Note: the PDK is modified. The flow below ran on IHP SG13G2 with a modified .lib file, in which the cells' delays, pin capacitances and power were randomly rescaled. The results are therefore not those of the original IHP SG13G2. The other PDK files (.lef, .gds, wire RC) are unchanged.

$ cat src/rtl/mem_interface_unit.sv
// Memory-side bus consumer: holds MAR/MDR and runs single-word RAM reads/writes
// over a req/ack handshake, aborting with a sticky error after TIMEOUT wait cycles.
module mem_interface_unit #(
   parameter int ADDR_W  = 9,
   parameter int DATA_W  = 32,
   parameter int TIMEOUT = 15
) (
   input  logic              clock,
   input  logic              clear,
   input  logic [DATA_W-1:0] BusMuxOut,
   input  logic              MARin,
   input  logic              MDRin,
   input  logic              Read,
   input  logic              Write,
   output logic [DATA_W-1:0] MDRdataOut,
   output logic [ADDR_W-1:0] mem_addr,
   output logic [DATA_W-1:0] mem_wdata,
   output logic              mem_req,
   output logic              mem_we,
   input  logic [DATA_W-1:0] mem_rdata,
   input  logic              mem_ack,
   output logic              busy,
   output logic              done,
   output logic              err
);

   typedef enum logic [1:0] {IDLE, RD_WAIT, WR_WAIT, FINISH} state_t;

   localparam logic [7:0] CNT_LAST = 8'(TIMEOUT - 1);

   state_t            state_q, state_d;
   logic [ADDR_W-1:0] mar_q, mar_d;
   logic [DATA_W-1:0] mdr_q, mdr_d;
   logic [7:0]        cnt_q, cnt_d;
   logic              req_q, req_d;
   logic              we_q, we_d;
   logic              busy_q, busy_d;
   logic              done_q, done_d;
   logic              err_q, err_d;

   always_comb begin
      state_d = state_q;
      mar_d   = mar_q;
      mdr_d   = mdr_q;
      cnt_d   = cnt_q;
      req_d   = req_q;
      we_d    = we_q;
      busy_d  = busy_q;
      done_d  = 1'b0;
      err_d   = err_q;
      case (state_q)
         IDLE: begin
            if (MARin) mar_d = BusMuxOut[ADDR_W-1:0];
            if (MDRin) mdr_d = BusMuxOut;
            // Read has priority; a simultaneous Write is simply dropped
            if (Read) begin
               state_d = RD_WAIT;
               req_d   = 1'b1;
               we_d    = 1'b0;
               busy_d  = 1'b1;
               cnt_d   = '0;
            end else if (Write) begin
               state_d = WR_WAIT;
               req_d   = 1'b1;
               we_d    = 1'b1;
               busy_d  = 1'b1;
               cnt_d   = '0;
            end
         end
         RD_WAIT, WR_WAIT: begin
            // ack on the expiry cycle still wins over the timeout
            if (mem_ack) begin
               if (state_q == RD_WAIT) mdr_d = mem_rdata;
               state_d = FINISH;
               req_d   = 1'b0;
               we_d    = 1'b0;
               busy_d  = 1'b0;
               done_d  = 1'b1;
            end else if (cnt_q == CNT_LAST) begin
               state_d = IDLE;
               req_d   = 1'b0;
               we_d    = 1'b0;
               busy_d  = 1'b0;
               err_d   = 1'b1;
            end else begin
               cnt_d = cnt_q + 8'd1;
            end
         end
         FINISH: state_d = IDLE;
         default: state_d = IDLE;
      endcase
   end

   always_ff @(posedge clock or negedge clear) begin
      if (!clear) begin
         state_q <= IDLE;
         mar_q   <= '0;
         mdr_q   <= '0;
         cnt_q   <= '0;
         req_q   <= 1'b0;
         we_q    <= 1'b0;
         busy_q  <= 1'b0;
         done_q  <= 1'b0;
         err_q   <= 1'b0;
      end else begin
         state_q <= state_d;
         mar_q   <= mar_d;
         mdr_q   <= mdr_d;
         cnt_q   <= cnt_d;
         req_q   <= req_d;
         we_q    <= we_d;
         busy_q  <= busy_d;
         done_q  <= done_d;
         err_q   <= err_d;
      end
   end

   assign MDRdataOut = mdr_q;
   assign mem_addr   = mar_q;
   assign mem_wdata  = mdr_q;
   assign mem_req    = req_q;
   assign mem_we     = we_q;
   assign busy       = busy_q;
   assign done       = done_q;
   assign err        = err_q;

endmodule

$ cat config.mk
export PLATFORM = ihp-sg13g2
export DESIGN_NAME = mem_interface_unit
export DESIGN_NICKNAME = d
export VERILOG_FILES = /design/src/rtl/mem_interface_unit.sv
export SDC_FILE = /design/constraint.sdc
export NUM_CORES = 1
export LEC_CHECK = 0
export BUFFER_PORTS_ARGS = -buffer_cell sg13g2_buf_2
export CAP_MARGIN = 15
export CORE_UTILIZATION = 45
export CTS_BUF_LIST = sg13g2_buf_8
export CTS_CLUSTER_DIAMETER = 200
export DETAILED_ROUTE_END_ITERATION = 10
export LIB_FILES = /design/modified/sg13g2_stdcell_typ_1p20V_25C.lib
export PLACE_DENSITY = 0.82
export SLEW_MARGIN = 20
export SYNTH_ARGS = -nofsm -noshare
export SYNTH_HDL_FRONTEND = slang
export SYNTH_SLANG_ARGS = --single-unit
$ cat constraint.sdc
create_clock -name clock -period 1.2 [get_ports clock]
set_input_delay 0.06 -clock clock [delete_from_list [all_inputs] [get_ports clock]]
set_output_delay 0.06 -clock clock [all_outputs]
set_load 0.02 [all_outputs]
$ cat ihp-sg13g2_excerpts/config.mk
# Some lines of ihp-sg13g2/config.mk
# A value set with ?= is a default, which the design's own settings replace.
export DONT_USE_CELLS += \
sg13g2_lgcp_1 \
sg13g2_sighold \
sg13g2_slgcp_1 \
sg13g2_dfrbp_2
export IO_PLACER_V ?= Metal2
export IO_PLACER_H ?= Metal3
export CORE_MARGIN ?= 17.5
export PLACE_DENSITY ?= 0.65
export MIN_ROUTING_LAYER    ?= Metal2
export MAX_ROUTING_LAYER    ?= Metal5
$ cat ihp-sg13g2_excerpts/tech.lef
# Some lines of ihp-sg13g2/lef/sg13g2_tech.lef
LAYER Metal2
  TYPE ROUTING ;
  DIRECTION VERTICAL ;
  PITCH 0.48 ;
  WIDTH 0.20 ;
END Metal2
LAYER Metal3
  TYPE ROUTING ;
  DIRECTION HORIZONTAL ;
  PITCH 0.42 ;
  WIDTH 0.20 ;
END Metal3
LAYER Metal4
  TYPE ROUTING ;
  DIRECTION VERTICAL ;
  PITCH 0.48 ;
  WIDTH 0.20 ;
END Metal4
LAYER Metal5
  TYPE ROUTING ;
  DIRECTION HORIZONTAL ;
  PITCH 0.42 ;
  WIDTH 0.20 ;
END Metal5
# Some lines of ihp-sg13g2/lef/sg13g2_stdcell.lef
SITE CoreSite
  CLASS CORE ;
  SIZE 0.48 BY 3.78 ;
END CoreSite
$ cat ihp-sg13g2_excerpts/setRC.tcl
# Some lines of ihp-sg13g2/setRC.tcl
# Resistance in kohm and capacitance in pF, per um of wire. Final timing uses extracted values instead.
set_layer_rc -layer Metal2 -resistance 2.53519E-03 -capacitance 1.69121E-04
set_layer_rc -layer Metal3 -resistance 1.54329E-03 -capacitance 1.82832E-04
set_layer_rc -layer Metal4 -resistance 6.31424E-04 -capacitance 1.66454E-04
set_layer_rc -layer Metal5 -resistance 6.84051E-04 -capacitance 8.57431E-05
set_wire_rc -signal -resistance 2.07259E-03 -capacitance 1.73072E-04
set_wire_rc -clock -resistance 2.48603E-03 -capacitance 1.44812E-04
$ cat ihp-sg13g2_excerpts/modified/cells.lib
/* modified .lib: these are not the original PDK's values */
/* Excerpt of the modified library that the flow read. Cells: for some kinds of gate, the type with
   the most total area after synthesis of run 1. Some cells of the worst setup path after layout of
   run 1 are included. Delay tables are given for some arcs of that path, cut to the rows and
   columns near its slews and loads. Where several tables fit an arc's edges, the slowest sets its
   delay; tables that set no delay on this path are left out. The other tables are samples, cut to
   their first index points. Everything else is left out. */
/* /design/modified/sg13g2_stdcell_typ_1p20V_25C.lib (modified) */
library (sg13g2_stdcell_typ_1p20V_25C) {
  delay_model : table_lookup;
  capacitive_load_unit (1,pf);
  leakage_power_unit : "1pW";
  time_unit : "1ns";
  voltage_unit : "1V";
  input_threshold_pct_fall : 50;
  input_threshold_pct_rise : 50;
  nom_voltage : 1.2;
  output_threshold_pct_fall : 50;
  output_threshold_pct_rise : 50;
  slew_lower_threshold_pct_fall : 20;
  slew_lower_threshold_pct_rise : 20;
  slew_upper_threshold_pct_fall : 80;
  slew_upper_threshold_pct_rise : 80;
  power_lut_template (POWER_7x7ds1) {
    variable_1 : input_transition_time;
    variable_2 : total_output_net_capacitance;
  }
  lu_table_template (TIMING_DELAY_7x7ds1) {
    variable_1 : input_net_transition;
    variable_2 : total_output_net_capacitance;
  }
  power_lut_template (passive_POWER_7x1ds1) {
    variable_1 : input_transition_time;
  }
  cell (sg13g2_a21oi_1) {
    area : 9.072;
    cell_leakage_power : 131.649;
    pin (Y) {
      direction : "output";
      function : "!((A1*A2)+B1)";
      max_capacitance : 0.3;
      timing () {
        related_pin : "A1";
        timing_sense : negative_unate;
        timing_type : combinational;
        cell_rise (TIMING_DELAY_7x7ds1) {
          index_1 ("0.0186, 0.0966, 0.174");
          index_2 ("0.001, 0.0234");
          values ( \
            "0.0272079, 0.103648", \
            "0.0421357, 0.122474", \
            "0.0503072, 0.138302" \
          );
        }
      }
    }
    pin (A1) {
      direction : "input";
      capacitance : 0.00274267;
      rise_capacitance : 0.00271719;
      fall_capacitance : 0.00276815;
    }
    pin (A2) {
      direction : "input";
      capacitance : 0.00277504;
      rise_capacitance : 0.0028172;
      fall_capacitance : 0.00273288;
    }
    pin (B1) {
      direction : "input";
      capacitance : 0.00261924;
      rise_capacitance : 0.00268341;
      fall_capacitance : 0.00255509;
    }
  }
  cell (sg13g2_and2_1) {
    area : 9.072;
    cell_leakage_power : 172.013;
    pin (X) {
      direction : "output";
      function : "(A*B)";
      max_capacitance : 0.3;
      timing () {
        related_pin : "A";
        timing_sense : positive_unate;
        timing_type : combinational;
        cell_rise (TIMING_DELAY_7x7ds1) {
          index_1 ("0.0186, 0.0966, 0.174");
          index_2 ("0.001, 0.0234, 0.039");
          values ( \
            "0.0351377, 0.0715935, 0.0947561", \
            "0.0521982, 0.0891699, 0.112292", \
            "0.0633938, 0.100803, 0.124045" \
          );
        }
      }
    }
    pin (A) {
      direction : "input";
      capacitance : 0.00256799;
      rise_capacitance : 0.00256981;
      fall_capacitance : 0.00256615;
    }
    pin (B) {
      direction : "input";
      capacitance : 0.00256148;
      rise_capacitance : 0.00261539;
      fall_capacitance : 0.00250757;
    }
  }
  cell (sg13g2_buf_1) {
    area : 7.2576;
    cell_leakage_power : 136.793;
    pin (X) {
      direction : "output";
      function : "A";
      max_capacitance : 0.3;
      timing () {
        related_pin : "A";
        timing_sense : positive_unate;
        timing_type : combinational;
        cell_rise (TIMING_DELAY_7x7ds1) {
          index_1 ("0.0186, 0.0966, 0.174, 0.3294");
          index_2 ("0.039, 0.0648");
          values ( \
            "0.0873901, 0.12695", \
            "0.106081, 0.14558", \
            "0.117889, 0.157453", \
            "0.135402, 0.174788" \
          );
        }
      }
      internal_power () {
        related_pin : "A";
        rise_power (POWER_7x7ds1) {
          index_1 ("0.0186, 0.0966, 0.174");
          index_2 ("0.001, 0.0234, 0.039");
          values ( \
            "0.00697159, 0.00747179, 0.00745895", \
            "0.00664052, 0.00705051, 0.00714421", \
            "0.00668687, 0.00698764, 0.00699815" \
          );
        }
      }
    }
    pin (A) {
      direction : "input";
      capacitance : 0.00230866;
      rise_capacitance : 0.00233858;
      fall_capacitance : 0.00227873;
    }
  }
  cell (sg13g2_dfrbpq_1) {
    area : 48.9888;
    cell_leakage_power : 791.3;
    pin (Q) {
      direction : "output";
      function : "IQ";
      max_capacitance : 0.3;
      timing () {
        related_pin : "CLK";
        timing_sense : non_unate;
        timing_type : rising_edge;
        cell_rise (TIMING_DELAY_7x7ds1) {
          index_1 ("0.0186, 0.0966, 0.174");
          index_2 ("0.0234, 0.039, 0.0648");
          values ( \
            "0.115209, 0.137733, 0.175106", \
            "0.135045, 0.15763, 0.194816", \
            "0.14833, 0.170909, 0.208089" \
          );
        }
      }
    }
    pin (CLK) {
      direction : "input";
      capacitance : 0.00221574;
      rise_capacitance : 0.00237548;
      fall_capacitance : 0.00202938;
      internal_power () {
        rise_power (passive_POWER_7x1ds1) {
          index_1 ("0.0186, 0.0966");
          values ( \
            "0.0112677, 0.0108737" \
          );
        }
      }
    }
    pin (D) {
      direction : "input";
      capacitance : 0.0011357;
      rise_capacitance : 0.00112762;
      fall_capacitance : 0.00114378;
    }
    pin (RESET_B) {
      direction : "input";
      capacitance : 0.00406933;
      rise_capacitance : 0.00407727;
      fall_capacitance : 0.0040627;
    }
    ff (IQ,IQN) {
      clear : "RESET_B'";
      clocked_on : "CLK";
      next_state : "D";
    }
  }
  cell (sg13g2_inv_1) {
    area : 5.4432;
    cell_leakage_power : 103.955;
    pin (Y) {
      direction : "output";
      function : "!(A)";
      max_capacitance : 0.3;
      timing () {
        related_pin : "A";
        timing_sense : negative_unate;
        timing_type : combinational;
        cell_rise (TIMING_DELAY_7x7ds1) {
          index_1 ("0.0186, 0.0966, 0.174");
          index_2 ("0.001, 0.0234");
          values ( \
            "0.0121332, 0.0500892", \
            "0.0235017, 0.0751536", \
            "0.029181, 0.0950077" \
          );
        }
      }
    }
    pin (A) {
      direction : "input";
      capacitance : 0.00266673;
      rise_capacitance : 0.00271486;
      fall_capacitance : 0.00261861;
    }
  }
  cell (sg13g2_mux2_1) {
    area : 18.144;
    cell_leakage_power : 453.264;
    pin (X) {
      direction : "output";
      function : "(!S*A0)+(S*A1)";
      max_capacitance : 0.3;
      timing () {
        related_pin : "A0";
        timing_sense : positive_unate;
        timing_type : combinational;
        cell_fall (TIMING_DELAY_7x7ds1) {
          index_1 ("0.0186, 0.0966, 0.174");
          index_2 ("0.001, 0.0234, 0.039");
          values ( \
            "0.0515083, 0.0909565, 0.110819", \
            "0.068255, 0.108281, 0.128243", \
            "0.0809421, 0.12217, 0.14229" \
          );
        }
      }
      timing () {
        related_pin : "S";
        timing_sense : negative_unate;
        timing_type : combinational;
        when : "(A0 * !A1)";
        cell_fall (TIMING_DELAY_7x7ds1) {
          index_1 ("0.0966, 0.174");
          index_2 ("0.001, 0.0234, 0.039");
          values ( \
            "0.0911558, 0.126138, 0.14535", \
            "0.102431, 0.137351, 0.156642" \
          );
        }
      }
      internal_power () {
        related_pin : "S";
        rise_power (POWER_7x7ds1) {
          index_1 ("0.0186, 0.0966, 0.174");
          index_2 ("0.001, 0.0234, 0.039");
          values ( \
            "0.00962138, 0.0100248, 0.010054", \
            "0.00952456, 0.00990753, 0.00996944", \
            "0.00949148, 0.00979941, 0.00986471" \
          );
        }
      }
    }
    pin (A0) {
      direction : "input";
      capacitance : 0.00228005;
      rise_capacitance : 0.00231487;
      fall_capacitance : 0.00224523;
    }
    pin (A1) {
      direction : "input";
      capacitance : 0.00236538;
      rise_capacitance : 0.00240006;
      fall_capacitance : 0.0023307;
    }
    pin (S) {
      direction : "input";
      capacitance : 0.00414125;
      rise_capacitance : 0.0041792;
      fall_capacitance : 0.0041033;
    }
  }
  cell (sg13g2_nand3_1) {
    area : 9.072;
    cell_leakage_power : 139.496;
    pin (Y) {
      direction : "output";
      function : "!(A*B*C)";
      max_capacitance : 0.3;
      timing () {
        related_pin : "A";
        timing_sense : negative_unate;
        timing_type : combinational;
        cell_rise (TIMING_DELAY_7x7ds1) {
          index_1 ("0.0186, 0.0966, 0.174");
          index_2 ("0.001, 0.0234, 0.039");
          values ( \
            "0.0187016, 0.0652527, 0.096817", \
            "0.0359848, 0.0966286, 0.129208", \
            "0.044561, 0.121562, 0.157895" \
          );
        }
      }
    }
    pin (A) {
      direction : "input";
      capacitance : 0.00285097;
      rise_capacitance : 0.00288658;
      fall_capacitance : 0.00281536;
    }
    pin (B) {
      direction : "input";
      capacitance : 0.0029794;
      rise_capacitance : 0.00308376;
      fall_capacitance : 0.00287503;
    }
    pin (C) {
      direction : "input";
      capacitance : 0.00294938;
      rise_capacitance : 0.00306925;
      fall_capacitance : 0.00282951;
    }
  }
  cell (sg13g2_nor2_1) {
    area : 7.2576;
    cell_leakage_power : 118.581;
    pin (Y) {
      direction : "output";
      function : "!(A+B)";
      max_capacitance : 0.3;
      timing () {
        related_pin : "A";
        timing_sense : negative_unate;
        timing_type : combinational;
        cell_rise (TIMING_DELAY_7x7ds1) {
          index_1 ("0.0186, 0.0966, 0.174");
          index_2 ("0.001, 0.0234, 0.039");
          values ( \
            "0.0205545, 0.0847293, 0.128721", \
            "0.0321492, 0.0999796, 0.144119", \
            "0.0384493, 0.113286, 0.157989" \
          );
        }
      }
    }
    pin (A) {
      direction : "input";
      capacitance : 0.00237173;
      rise_capacitance : 0.0023495;
      fall_capacitance : 0.00239396;
    }
    pin (B) {
      direction : "input";
      capacitance : 0.00227687;
      rise_capacitance : 0.00233436;
      fall_capacitance : 0.00221937;
    }
  }
  cell (sg13g2_o21ai_1) {
    area : 9.072;
    cell_leakage_power : 236.817;
    pin (Y) {
      direction : "output";
      function : "!((A1+A2)*B1)";
      max_capacitance : 0.3;
      timing () {
        related_pin : "A1";
        timing_sense : negative_unate;
        timing_type : combinational;
        cell_rise (TIMING_DELAY_7x7ds1) {
          index_1 ("0.0186, 0.0966");
          index_2 ("0.001, 0.0234");
          values ( \
            "0.0561469, 0.187847", \
            "0.0800926, 0.215067" \
          );
        }
      }
    }
    pin (A1) {
      direction : "input";
      capacitance : 0.00340527;
      rise_capacitance : 0.00349882;
      fall_capacitance : 0.00331171;
    }
    pin (A2) {
      direction : "input";
      capacitance : 0.00337401;
      rise_capacitance : 0.00356282;
      fall_capacitance : 0.0031852;
    }
    pin (B1) {
      direction : "input";
      capacitance : 0.00324173;
      rise_capacitance : 0.00333262;
      fall_capacitance : 0.00315084;
    }
  }
  cell (sg13g2_or3_1) {
    area : 12.7008;
    cell_leakage_power : 136.554;
    pin (X) {
      direction : "output";
      function : "(A+B+C)";
      max_capacitance : 0.3;
      timing () {
        related_pin : "A";
        timing_sense : positive_unate;
        timing_type : combinational;
        cell_rise (TIMING_DELAY_7x7ds1) {
          index_1 ("0.0186, 0.0966");
          index_2 ("0.001, 0.0234");
          values ( \
            "0.0471262, 0.0965038", \
            "0.0769727, 0.126638" \
          );
        }
      }
    }
    pin (A) {
      direction : "input";
      capacitance : 0.00215321;
      rise_capacitance : 0.00216199;
      fall_capacitance : 0.00214444;
    }
    pin (B) {
      direction : "input";
      capacitance : 0.00209793;
      rise_capacitance : 0.00212844;
      fall_capacitance : 0.00206743;
    }
    pin (C) {
      direction : "input";
      capacitance : 0.00199456;
      rise_capacitance : 0.00207449;
      fall_capacitance : 0.00191463;
    }
  }
  cell (sg13g2_xor2_1) {
    area : 14.5152;
    cell_leakage_power : 404.749;
    pin (X) {
      direction : "output";
      function : "(A^B)";
      max_capacitance : 0.3;
      timing () {
        related_pin : "B";
        timing_sense : positive_unate;
        timing_type : combinational;
        when : "!A";
        cell_rise (TIMING_DELAY_7x7ds1) {
          index_1 ("0.0186, 0.0966");
          index_2 ("0.001, 0.0234");
          values ( \
            "0.0464125, 0.126075", \
            "0.0658291, 0.146838" \
          );
        }
      }
    }
    pin (A) {
      direction : "input";
      capacitance : 0.00459622;
      rise_capacitance : 0.00465092;
      fall_capacitance : 0.0045415;
    }
    pin (B) {
      direction : "input";
      capacitance : 0.00410849;
      rise_capacitance : 0.00417342;
      fall_capacitance : 0.00404356;
    }
  }
}
(results with the modified .lib)
Use of the excerpt's cells after synthesis of run 1
{"cell_type": "dfrbpq_1", "count": 55, "total_area_um2": 2694.4}
{"cell_type": "mux2_1", "count": 77, "total_area_um2": 1397.1}
{"cell_type": "buf_1", "count": 40, "total_area_um2": 290.3}
{"cell_type": "nor2_1", "count": 11, "total_area_um2": 79.8}
{"cell_type": "o21ai_1", "count": 8, "total_area_um2": 72.6}
{"cell_type": "or3_1", "count": 4, "total_area_um2": 50.8}
{"cell_type": "nand3_1", "count": 5, "total_area_um2": 45.4}
{"cell_type": "inv_1", "count": 7, "total_area_um2": 38.1}
{"cell_type": "a21oi_1", "count": 4, "total_area_um2": 36.3}
{"cell_type": "and2_1", "count": 3, "total_area_um2": 27.2}
{"cell_type": "xor2_1", "count": 1, "total_area_um2": 14.5}
{"cell_type": "types not in the excerpt (15)", "count": 26, "total_area_um2": 273.9}
{"cell_type": "total", "count": 241, "total_area_um2": 5020.4}

Cell delays on the worst setup path of the routed design of run 1
Loads are pin plus wire capacitance. Wire resistance can move a delay away from a plain table lookup.
{"block": "layout_launch", "path_kind": "register -> register", "launch_clk_at_ns": 0.0858}
{"cell_type": "dfrbpq_1", "arc": "CLK -> Q", "edge_in_out": "rise -> rise", "input_wire_delay_ns": 0.0000, "input_slew_ns": 0.0151, "load_cap_pF": 0.0290, "cell_delay_ns": 0.1222}
{"cell_type": "xor2_1", "arc": "B -> X", "edge_in_out": "rise -> rise", "input_wire_delay_ns": 0.0003, "input_slew_ns": 0.0640, "load_cap_pF": 0.0166, "cell_delay_ns": 0.1137}
{"cell_type": "buf_1", "arc": "A -> X", "edge_in_out": "rise -> rise", "input_wire_delay_ns": 0.0002, "input_slew_ns": 0.0996, "load_cap_pF": 0.0474, "cell_delay_ns": 0.1185}
{"cell_type": "buf_1", "arc": "A -> X", "edge_in_out": "rise -> rise", "input_wire_delay_ns": 0.0016, "input_slew_ns": 0.1089, "load_cap_pF": 0.0527, "cell_delay_ns": 0.1286}
{"cell_type": "mux2_1", "arc": "S -> X", "edge_in_out": "rise -> fall", "input_wire_delay_ns": 0.0002, "input_slew_ns": 0.1204, "load_cap_pF": 0.0051, "cell_delay_ns": 0.1010}
{"cell_type": "mux2_1", "arc": "A0 -> X", "edge_in_out": "fall -> fall", "input_wire_delay_ns": 0.0000, "input_slew_ns": 0.0211, "load_cap_pF": 0.0030, "cell_delay_ns": 0.0556}
{"block": "layout_capture", "t_arrival_ns": 0.7276, "required_ns": 1.2272, "setup_slack_ns": 0.4996}

(results with the modified .lib)
==> results of run 1 <==
## worst max path at each step
| stage | start | endpoint | slack [ns] | depth (start not counted) |
|---|---|---|---|---|
| floorplan | state_q[0]$_DFFE_PN0P_ | cnt_q[7]$_DFFE_PN0P_ | 0.67 | 6 |
| global placement | state_q[0]$_DFFE_PN0P_ | MDRdataOut[15]$_DFFE_PN0P_ | 0.54 | 5 |
| detailed placement | state_q[0]$_DFFE_PN0P_ | MDRdataOut[0]$_DFFE_PN0P_ | 0.49 | 5 |
| CTS | state_q[1]$_DFFE_PN0P_ | MDRdataOut[0]$_DFFE_PN0P_ | 0.49 | 5 |
| global route | state_q[1]$_DFFE_PN0P_ | MDRdataOut[0]$_DFFE_PN0P_ | 0.45 | 5 |
| finish | state_q[0]$_DFFE_PN0P_ | MDRdataOut[0]$_DFFE_PN0P_ | 0.50 | 5 |
## registers in the layout (all words and copies together), names as in the netlist
name	flops
state_q	2
done	1
err	1
MDRdataOut	32
cnt_q	8
mem_we	1
busy	1
mem_addr	9
## cell usage in the layout (no fill, tap or decap)
cell type  count
a21oi_1        4
and3_1         1
o21ai_1        8
nand2_1        1
and2_1         3
a221oi_1       2
nor4_1         3
buf_1         23
nand2_2        1
or3_1          4
a22oi_1        2
nand3_1        5
dfrbpq_1      55
nand4_1        1
a21o_1         1
inv_1          8
buf_2        148
nor3_1         2
or2_1          2
nand3b_1       1
nand2b_1       2
buf_8          9
nor2_1        11
nor2b_1        3
mux2_1        77
xor2_1         1
## metal layers
layer / part of all wire / GRT usage / up-vias
Metal5: 0 / 0 / -
Metal4: 0.010 / 0 / 0
Metal3: 0.43 / 0.121 / 26
Metal2: 0.56 / 0.196 / 947
Metal1: - / - / 1133
## cell type report
cell class | count | area [um^2] | share of cell area
clock buffers | 9 | 212 | 0.0331
flip-flops and latches | 55 | 2690 | 0.420
multi-input cells | 135 | 1960 | 0.305
clock inverters | 1 | 5.44 | 0.000848
repair buffers | 171 | 1510 | 0.235
inverters | 7 | 38.1 | 0.00594
## cells by family (layout without fill, tap and decap cells)
family,count (synthesis),in the layout,synth area share
DFF,55,55,0.537
AOI/OAI and AO/OA,17,17,0.0343
buffers and inverters,51,188,0.0737
and+or+nand+nor,40,40,0.0741
muxes,77,77,0.278
xor gates and xnor gates,1,1,0.00289
## power groups by stage
stage	Clock [mW]	Sequential, mW	Combinational (mW)
2_1_floorplan	0	4.47	2.58
3_5_place_dp	0	4.18	4.26
5_1_grt	1.14	4.28	4.50
4_1_cts	1.08	4.18	4.27
3_3_place_gp	0	4.14	4.17
6_report	1.05	4.16	4.23
==> metrics.txt, run 1 <==
first-pass GRT wire length=approximately 17 mm; Top Ports=~150; Worst IR Drop VDD=14200 uV; Reg2Reg Setup Slack=~0.5 ns; placed insts=between 300 and 400; share of cells above drive strength 1=0.418; Buf/Inv on CP=2; cells after synthesis=around 240; Worst Setup Start Kind=flop; Synth Warn #=1; slowest cell on the critical path=buf_1; status=completed; Fin. Hold Viols=0; # resized after CTS=0; residual DRC count=0; Crit Path Max Fanout=8; Setup CP Type=flop to flop; Worst-Margin Slew=0.179 ns; Layout fillers=approximately 560; Fin Setup TNS=0 ns; final number of setup-violating endpoints=0; crit-path cells=xor2_1, buf_1, buf_1, mux2_1, mux2_1; final std cells w/o fill=~380; Vias=around 2100; design area=between 0.006 and 0.007 mm^2; Cell Area, Placed=0.00620 mm^2; total power=roughly 9.4 mW; max-fanout violation count=0; clock power share=0.111; tap cell count=0; core box area=0.0107 mm^2; register area share after synthesis=0.537; Synth Cell Area=0.00502 mm^2; root buffer cell=buf_8; number of DRC markers in iteration 0=124; min cycle time layout=0.700 ns; CTS tree=done; 1st-pass router iterations=4; initial antenna violation count=0; count leader, synth=mux2_1; Detail Route Metal4 WL=about 120 um; Clk Latency, worst-skew pair=0.09 ns; Max Slew Vio Count=0; CTS Sinks=55; Seq pwr share=0.441; Total GRT Usage=0.0769; Mapped Nets=about 310; # Post-CTS Setup Buffers=0; synth-to-layout area growth=27.8%; FF-to-FF End=MDRdataOut[0]$_DFFE_PN0P_; Antenna diodes=0; Worst Hold End=mem_addr[6]$_DFFE_PN0P_; period utilization=0.584; nature of the critical path endpoint=flop; fin worst setup slack=0.500 ns; die width=between 100 and 150 um; Overflow after GRT=0; CP delay by family, top=buffers and inverters; Final Skew=0.00288 ns; hold_buf cts=0; share of the synthesized area in the top cell type=0.537; syn avg cell area=between 20 and 25 um^2; IO Port Bufs=between 100 and 150; Max H-tree Level=3; final hold slack=roughly 0.073 ns; area leader, netlist=dfrbpq_1; CTS Buffer Depth=2; worst r2r src=state_q[0]$_DFFE_PN0P_; nets=450; Final Util=0.598; Metal2 WL=roughly 6.3 mm; P_leak=roughly 400 nW; Hold Crit Depth=2; Metal3 WL=4.88 mm; Pint=6.78 mW; pre-CTS setup slack=0.486 ns; Slew headroom=0.929; worst min-delay path startpoint=BusMuxOut[6]; Yosys cell types=26; Reg2Reg Depth=5; CP arrival=roughly 0.73 ns; Comb pwr share=0.448; top post-synthesis cells by area=dfrbpq_1 (54%), mux2_1 (28%), buf_1 (5.8%); initial core utilization=0.468; GP Congestion=0.535; delay of the slowest cell on the worst path=0.13 ns; largest net degree at the start of global routing=9; full die area=just under 0.02 mm^2; Max Clk Rate=1430 MHz; Max-Cap Viols=0; sw power=about 2.7 mW; Net Sw Frac=0.281; RSZ-0062 raised after global routing=no; Power Density=around 1500 mW/mm^2; HP Class=input pin to flop; Die Y=141 um; dpl hpwl=9.56 mm; Crit path required time=between 1 and 1.5 ns; most frequent cells after synthesis=mux2_1 (77), dfrbpq_1 (55), buf_1 (40), nor2_1 (11), o21ai_1 (8); vias in the first global route=around 2300; WL final=~11 mm; Final ANT Viol Nets=0; Seq cells post-synth=55; Top FF cell, synth=dfrbpq_1; Routed wire per std cell=about 30 um; vias per inst=about 5.6; FP Rows=27; Reg clk slew, reported paths=around 0.020 ns; clock buffer count from CTS=9
Power figures use the tool's default switching activity.
==> run 2, diff against run 1 <==
Clock period 1.2 ns to 0.8 ns, I/O delays scaled along.
(results with the modified .lib)
==> run 2 against run 1 <==
Net effect:
- power is 51% higher
- setup slack worse by 0.36 ns
- cell count is 1.1% higher
- non-clock buffer count is 4 higher
- first-iteration DRC count is 9.7% lower
- via count is 0.62% higher
- clock skew is 0.0020 ns lower
- flip-flop and latch count stayed put
- sequential power is 50% higher
==> metrics.txt, run 2 (synthesis gave the netlist of run 1 again) <==
status=completed (unchanged); max reg flops=32 (unchanged); Clk Latency, worst-skew pair=0.09 ns (about the same); Reg2Reg Setup Slack=0.14 ns (was 0.50 ns); Max H-tree Level=3 (unchanged); Layout fillers=563 (was 562); GP Congestion=0.525 (was 0.535); Reg clk slew, reported paths=0.01 ns (was 0.02 ns); Final Skew=0.000904 ns (was 0.00288 ns); Worst Setup Start Kind=flop (unchanged); core box area=0.0107 mm^2 (unchanged); Max Clk Rate=1510 MHz (was 1430 MHz); first-pass GRT wire length=16.6 mm (was 16.7 mm); root buffer cell=buf_8 (unchanged); number of DRC markers in iteration 0=112 (was 124); final number of setup-violating endpoints=0 (unchanged); Fin Setup TNS=0 ns (unchanged); hold_buf cts=0 (unchanged); FP Rows=27 (unchanged); min cycle time layout=0.664 ns (was 0.700 ns); CTS tree=done (unchanged); residual DRC count=0 (unchanged); Slew headroom=0.940 (was 0.929); initial antenna violation count=0 (unchanged); Antenna diodes=0 (unchanged); tap cell count=0 (unchanged); synth-to-layout area growth=28.4% (was 27.8%); Crit path required time=0.83 ns (was 1.23 ns); CP arrival=0.69 ns (was 0.73 ns); Max-Cap Viols=0 (unchanged); Setup CP Type=flop to flop (unchanged); largest net degree at the start of global routing=9 (unchanged); Final ANT Viol Nets=0 (unchanged); beginning of the critical path=state_q[0]$_DFFE_PN0P_ (unchanged); RSZ-0062 raised after global routing=no (unchanged); nets=454 (was 450); 1st-pass router iterations=4 (unchanged); P_leak=399 nW (was 402 nW); # Post-CTS Setup Buffers=0 (unchanged); Max Slew Vio Count=0 (unchanged); initial core utilization=0.468 (unchanged); Overflow after GRT=0 (unchanged); max-fanout violation count=0 (unchanged); Top Ports=149 (unchanged); Total GRT Usage=0.0761 (was 0.0769); Die Y=141 um (unchanged); FF-to-FF End=MDRdataOut[16]$_DFFE_PN0P_ (was MDRdataOut[0]$_DFFE_PN0P_); IO Port Bufs=148 (unchanged); vias per inst=5.55 (was 5.57); nature of the critical path endpoint=flop (unchanged); CTS Buffer Depth=2 (unchanged); WL final=11.2 mm (was 11.3 mm); Setup crit end=MDRdataOut[16]$_DFFE_PN0P_ (was MDRdataOut[0]$_DFFE_PN0P_); worst r2r src=state_q[0]$_DFFE_PN0P_ (unchanged); Worst IR Drop VDD=14800 uV (was 14200 uV); Vias=2119 (was 2106); share of cells above drive strength 1=0.419 (was 0.418); Routed wire per std cell=29.4 um (was 30.0 um); Worst-Margin Slew=0.151 ns (was 0.179 ns); final hold slack=0.0511 ns (was 0.0733 ns); vias in the first global route=2318 (was 2290); Reg2Reg Depth=6 (was 5); Fin. Hold Viols=0 (unchanged); dpl hpwl=9.39 mm (was 9.56 mm); clock buffer count from CTS=9 (unchanged); period utilization=0.830 (was 0.584); most frequent cells in the layout=buf_2 (150), mux2_1 (77), dfrbpq_1 (55), buf_1 (25), nor2_1 (11) (was buf_2 (148), mux2_1 (77), dfrbpq_1 (55), buf_1 (23), nor2_1 (11)); full die area=0.0198 mm^2 (unchanged); Crit Path Max Fanout=8 (unchanged); HP Class=input pin to flop (unchanged); die width=141 um (unchanged); most common cell after layout, fill and taps aside=buf_2 (unchanged); Power Density=2220 mW/mm^2 (was 1470 mW/mm^2); # resized after CTS=0 (unchanged); CTS Sinks=55 (unchanged)
[run 2: worst max-delay path, stage by stage, from the launching register on]
cell and delay, ns:
dfrbpq_1 0.13, xor2_1 0.08, buf_2 0.07, buf_1 0.07
buf_1 0.10, mux2_1 0.10, mux2_1 0.06
[run 2: worst min path at each step]
stage	start	endpoint	slack, ns	cells past startpoint
after detailed placement	BusMuxOut[6]	mem_addr[6]$_DFFE_PN0P_	0.14	2
after floorplan	mem_ack	done$_DFF_PN0_	0.08	1
after global placement	mem_ack	done$_DFF_PN0_	0.14	2
final	mem_ack	done$_DFF_PN0_	0.05	2
after CTS	BusMuxOut[4]	mem_addr[4]$_DFFE_PN0P_	0.05	2
after global routing	BusMuxOut[4]	mem_addr[4]$_DFFE_PN0P_	0.04	2
[run 2: power breakdown]
| group | total [mW] | switching (mW) | internal (mW) |
|---|---|---|---|
| clock network | 1.58 | 0.561 | 1.02 |
| logic | 6.48 | 2.89 | 3.59 |
| registers | 6.23 | 0.600 | 5.63 |
| total | 14.3 | 4.05 | 10.2 |
[run 2: layout make-up]
cell class	count	area (um^2)	share of cell area
Timing Repair Buffer	175	1540	0.239
Clock inverter	1	5.44	0.000844
Clock buffer	9	212	0.0329
Inverter	7	38.1	0.00591
Sequential cell	55	2690	0.418
Multi-Input combinational cell	135	1960	0.303
[run 2: per-layer routing]
| layer | up-vias | wire (um) | share of wire | GRT usage |
|---|---|---|---|---|
| Metal5 | - | 0 | 0 | 0 |
| Metal2 | 964 | 6280 | 0.56 | 0.197 |
| Metal4 | 0 | 70 | 0.0062 | 0 |
| Metal3 | 22 | 4880 | 0.43 | 0.117 |
| Metal1 | 1133 | - | - | - |
[run 2: through the flow]
step | worst slack (ns) | std cells | utilization | instance area [um^2] | total power [mW]
global placement | 0.190 | 372 | 0.581 | 6230 | 12.6
CTS | 0.139 | 382 | 0.601 | 6450 | 14.4
detailed placement | 0.142 | 372 | 0.581 | 6230 | 12.8
global route | 0.0830 | 382 | 0.601 | 6450 | 15.0
finish | 0.136 | 382 | 0.601 | 6450 | 14.3
floorplan | 0.269 | 241 | - | 5020 | 10.6
==> run 3, diff against run 2 <==
Settings changed: ABC_AREA set to 1, PLACE_DENSITY 0.82 to 0.81.
(results with the modified .lib)
==> run 3 against run 2 <==
Net effect:
- largest cell class unchanged
- synthesized cell count up 25%
- setup slack better by 0.050 ns
- utilization down 2.2 points
- highest routed layer unchanged
==> metrics.txt, run 3 <==
CTS tree=done (unchanged); area leader, netlist=dfrbpq_1 (unchanged); Die Y=142 um (was 141 um); CTS Buffer Depth=2 (unchanged); Final ANT Viol Nets=0 (unchanged); initial antenna violation count=0 (unchanged); largest net degree at the start of global routing=9 (unchanged); Yosys cell types=18 (was 26); Crit path required time=0.83 ns (about the same); Metal2 WL=6.49 mm (was 6.28 mm); core box area=0.0113 mm^2 (was 0.0107 mm^2); Crit Path Max Fanout=8 (unchanged); most frequent cells after synthesis=dfrbpq_1 (55), mux2_1 (55), nor2_1 (47), buf_1 (39), inv_1 (39) (was mux2_1 (77), dfrbpq_1 (55), buf_1 (40), nor2_1 (11), o21ai_1 (8)); Max Clk Rate=1630 MHz (was 1510 MHz); max-fanout violation count=0 (unchanged); 1st-pass router iterations=4 (unchanged); Top FF cell, synth=dfrbpq_1 (unchanged); Slew headroom=0.929 (was 0.940); min cycle time layout=0.614 ns (was 0.664 ns); vias per inst=5.32 (was 5.55); number of DRC markers in iteration 0=93 (was 112); Power Density=2120 mW/mm^2 (was 2220 mW/mm^2); Clk Latency, worst-skew pair=0.09 ns (about the same); Max H-tree Level=3 (unchanged); initial core utilization=0.458 (was 0.468); Overflow after GRT=0 (unchanged); Vias=2330 (was 2119); CTS Sinks=55 (unchanged); Max Slew Vio Count=0 (unchanged); Reg clk slew, reported paths=0.01 ns (about the same); # Post-CTS Setup Buffers=0 (unchanged); Reg2Reg Setup Slack=0.19 ns (was 0.14 ns); Synth Warn #=1 (unchanged); Metal3 WL=4.69 mm (was 4.88 mm); nature of the critical path endpoint=flop (unchanged); share of the synthesized area in the top cell type=0.519 (was 0.537); cells after synthesis=301 (was 241); Total GRT Usage=0.0749 (was 0.0761); Final Skew=0.00142 ns (was 0.000904 ns); period utilization=0.768 (was 0.830); residual DRC count=0 (unchanged); first-pass GRT wire length=16.9 mm (was 16.6 mm); Fin Setup TNS=0 ns (unchanged); syn avg cell area=17.2 um^2 (was 20.8 um^2); most common cell after layout, fill and taps aside=buf_2 (unchanged); FF-to-FF End=MDRdataOut[29]$_DFFE_PN0P_ (was MDRdataOut[16]$_DFFE_PN0P_); Final Util=0.579 (was 0.601); Worst Setup Start Kind=flop (unchanged); synth-to-layout area growth=26.4% (was 28.4%); status=completed (unchanged); Synth Cell Area=0.00519 mm^2 (was 0.00502 mm^2); Top Ports=149 (unchanged); root buffer cell=buf_8 (unchanged); Reg2Reg Depth=6 (unchanged); Routed wire per std cell=25.8 um (was 29.4 um); Detail Route Metal4 WL=139 um (was 70 um); RSZ-0062 raised after global routing=no (unchanged); Max-Cap Viols=0 (unchanged); FP Rows=28 (was 27); tap cell count=0 (unchanged); Worst-Margin Slew=0.177 ns (was 0.151 ns); area of the multi-input gates=0.00189 mm^2 (was 0.00196 mm^2); P_leak=434 nW (was 399 nW); clock buffer count from CTS=9 (unchanged); GP Congestion=0.570 (was 0.525); Seq cells post-synth=55 (unchanged); HP Class=input pin to asynchronous set/reset pin (was input pin to flop); share of cells above drive strength 1=0.379 (was 0.419); die width=142 um (was 141 um); Setup CP Type=flop to flop (unchanged); hold_buf cts=0 (unchanged); Reg area=0.00269 mm^2 (unchanged); nets=510 (was 454); Fin. Hold Viols=0 (unchanged); fin worst setup slack=0.186 ns (was 0.136 ns); Antenna diodes=0 (unchanged); register area share after synthesis=0.519 (was 0.537); final number of setup-violating endpoints=0 (unchanged); Layout fillers=612 (was 563); most frequent cells in the layout=buf_2 (150), dfrbpq_1 (55), mux2_1 (55), nor2_1 (47), inv_1 (40) (was buf_2 (150), mux2_1 (77), dfrbpq_1 (55), buf_1 (25), nor2_1 (11)); dpl hpwl=9.59 mm (was 9.39 mm); pre-CTS setup slack=0.180 ns (was 0.142 ns); WL final=11.3 mm (was 11.2 mm); top post-synthesis cells by area=dfrbpq_1 (52%), mux2_1 (19%), nor2_1 (6.6%) (was dfrbpq_1 (54%), mux2_1 (28%), buf_1 (5.8%)); # resized after CTS=0 (unchanged); IO Port Bufs=148 (unchanged); vias in the first global route=2430 (was 2318); Worst IR Drop VDD=16800 uV (was 14800 uV); CP arrival=0.64 ns (was 0.69 ns); Mapped Nets=372 (was 312); worst r2r src=state_q[1]$_DFFE_PN0P_ (was state_q[0]$_DFFE_PN0P_); full die area=0.0203 mm^2 (was 0.0198 mm^2); max reg flops=32 (unchanged)
run 3: changes by cell type after synthesis, moves of 4 or more:
cell,delta
nand2_1,+5
mux2_1,-22
o21ai_1,-8
nand3_1,-4
nor3_1,+11
nor2_1,+36
a21oi_1,+24
or3_1,-4
inv_1,+32
run 3: how the worst max path moves through the flow:
stage	startpoint	slack, ns	end
final	state_q[1]$_DFFE_PN0P_	0.19	MDRdataOut[29]$_DFFE_PN0P_
after global routing	state_q[0]$_DFFE_PN0P_	0.14	MDRdataOut[23]$_DFFE_PN0P_
after CTS	state_q[0]$_DFFE_PN0P_	0.18	MDRdataOut[23]$_DFFE_PN0P_
after detailed placement	state_q[1]$_DFFE_PN0P_	0.18	MDRdataOut[23]$_DFFE_PN0P_
after global placement	state_q[1]$_DFFE_PN0P_	0.21	MDRdataOut[21]$_DFFE_PN0P_
after floorplan	state_q[1]$_DFFE_PN0P_	0.29	MDRdataOut[10]$_DFFE_PN0P_
run 3: metal layers:
| layer | vias up | GRT usage | part of all wire |
|---|---|---|---|
| Metal1 | 1257 | - | - |
| Metal2 | 1043 | 0.198 | 0.57 |
| Metal3 | 30 | 0.111 | 0.41 |
| Metal4 | 0 | 0 | 0.012 |
| Metal5 | - | 0 | 0 |
run 3: cell type report:
cell class | count | share of cell area
Timing Repair Buffer | 170 | 0.232
Clock buffer | 9 | 0.0324
Sequential cell | 55 | 0.411
Clock inverter | 1 | 0.000830
Inverter | 41 | 0.0357
Multi-Input combinational cell | 162 | 0.288
run 3: critical path: stages, from the launching register on:
cell and delay, ns:
dfrbpq_1 0.10, nor2b_2 0.05, nor2_1 0.05, buf_1 0.09
buf_1 0.11, mux2_1 0.10, mux2_1 0.06
run 3: cell families after synthesis:
group | synth area share
AO/OA/AOI/OAI | 0.0532
XOR/XNOR | 0.00280
buffers and inverters | 0.116
flip-flops | 0.519
multiplexers | 0.192
AND/OR/NAND/NOR | 0.116
run 3: metrics by stage:
step / cells / hold slack [ns] / power [mW] / area [um^2]
global route: 438 / 0.0432 / 14.7 / 6560
floorplan: 301 / 0.0904 / 10.4 / 5190
finish: 438 / 0.0475 / 13.9 / 6560
detailed placement: 428 / 0.137 / 12.4 / 6340
CTS: 438 / 0.0419 / 14.1 / 6560
global placement: 428 / 0.133 / 12.3 / 6340
run 3: power by group:
| group | internal, mW | switching, mW | total, mW |
|---|---|---|---|
| combinational | 3.25 | 2.94 | 6.19 |
| sequential | 5.59 | 0.538 | 6.13 |
| clock | 1.02 | 0.567 | 1.59 |
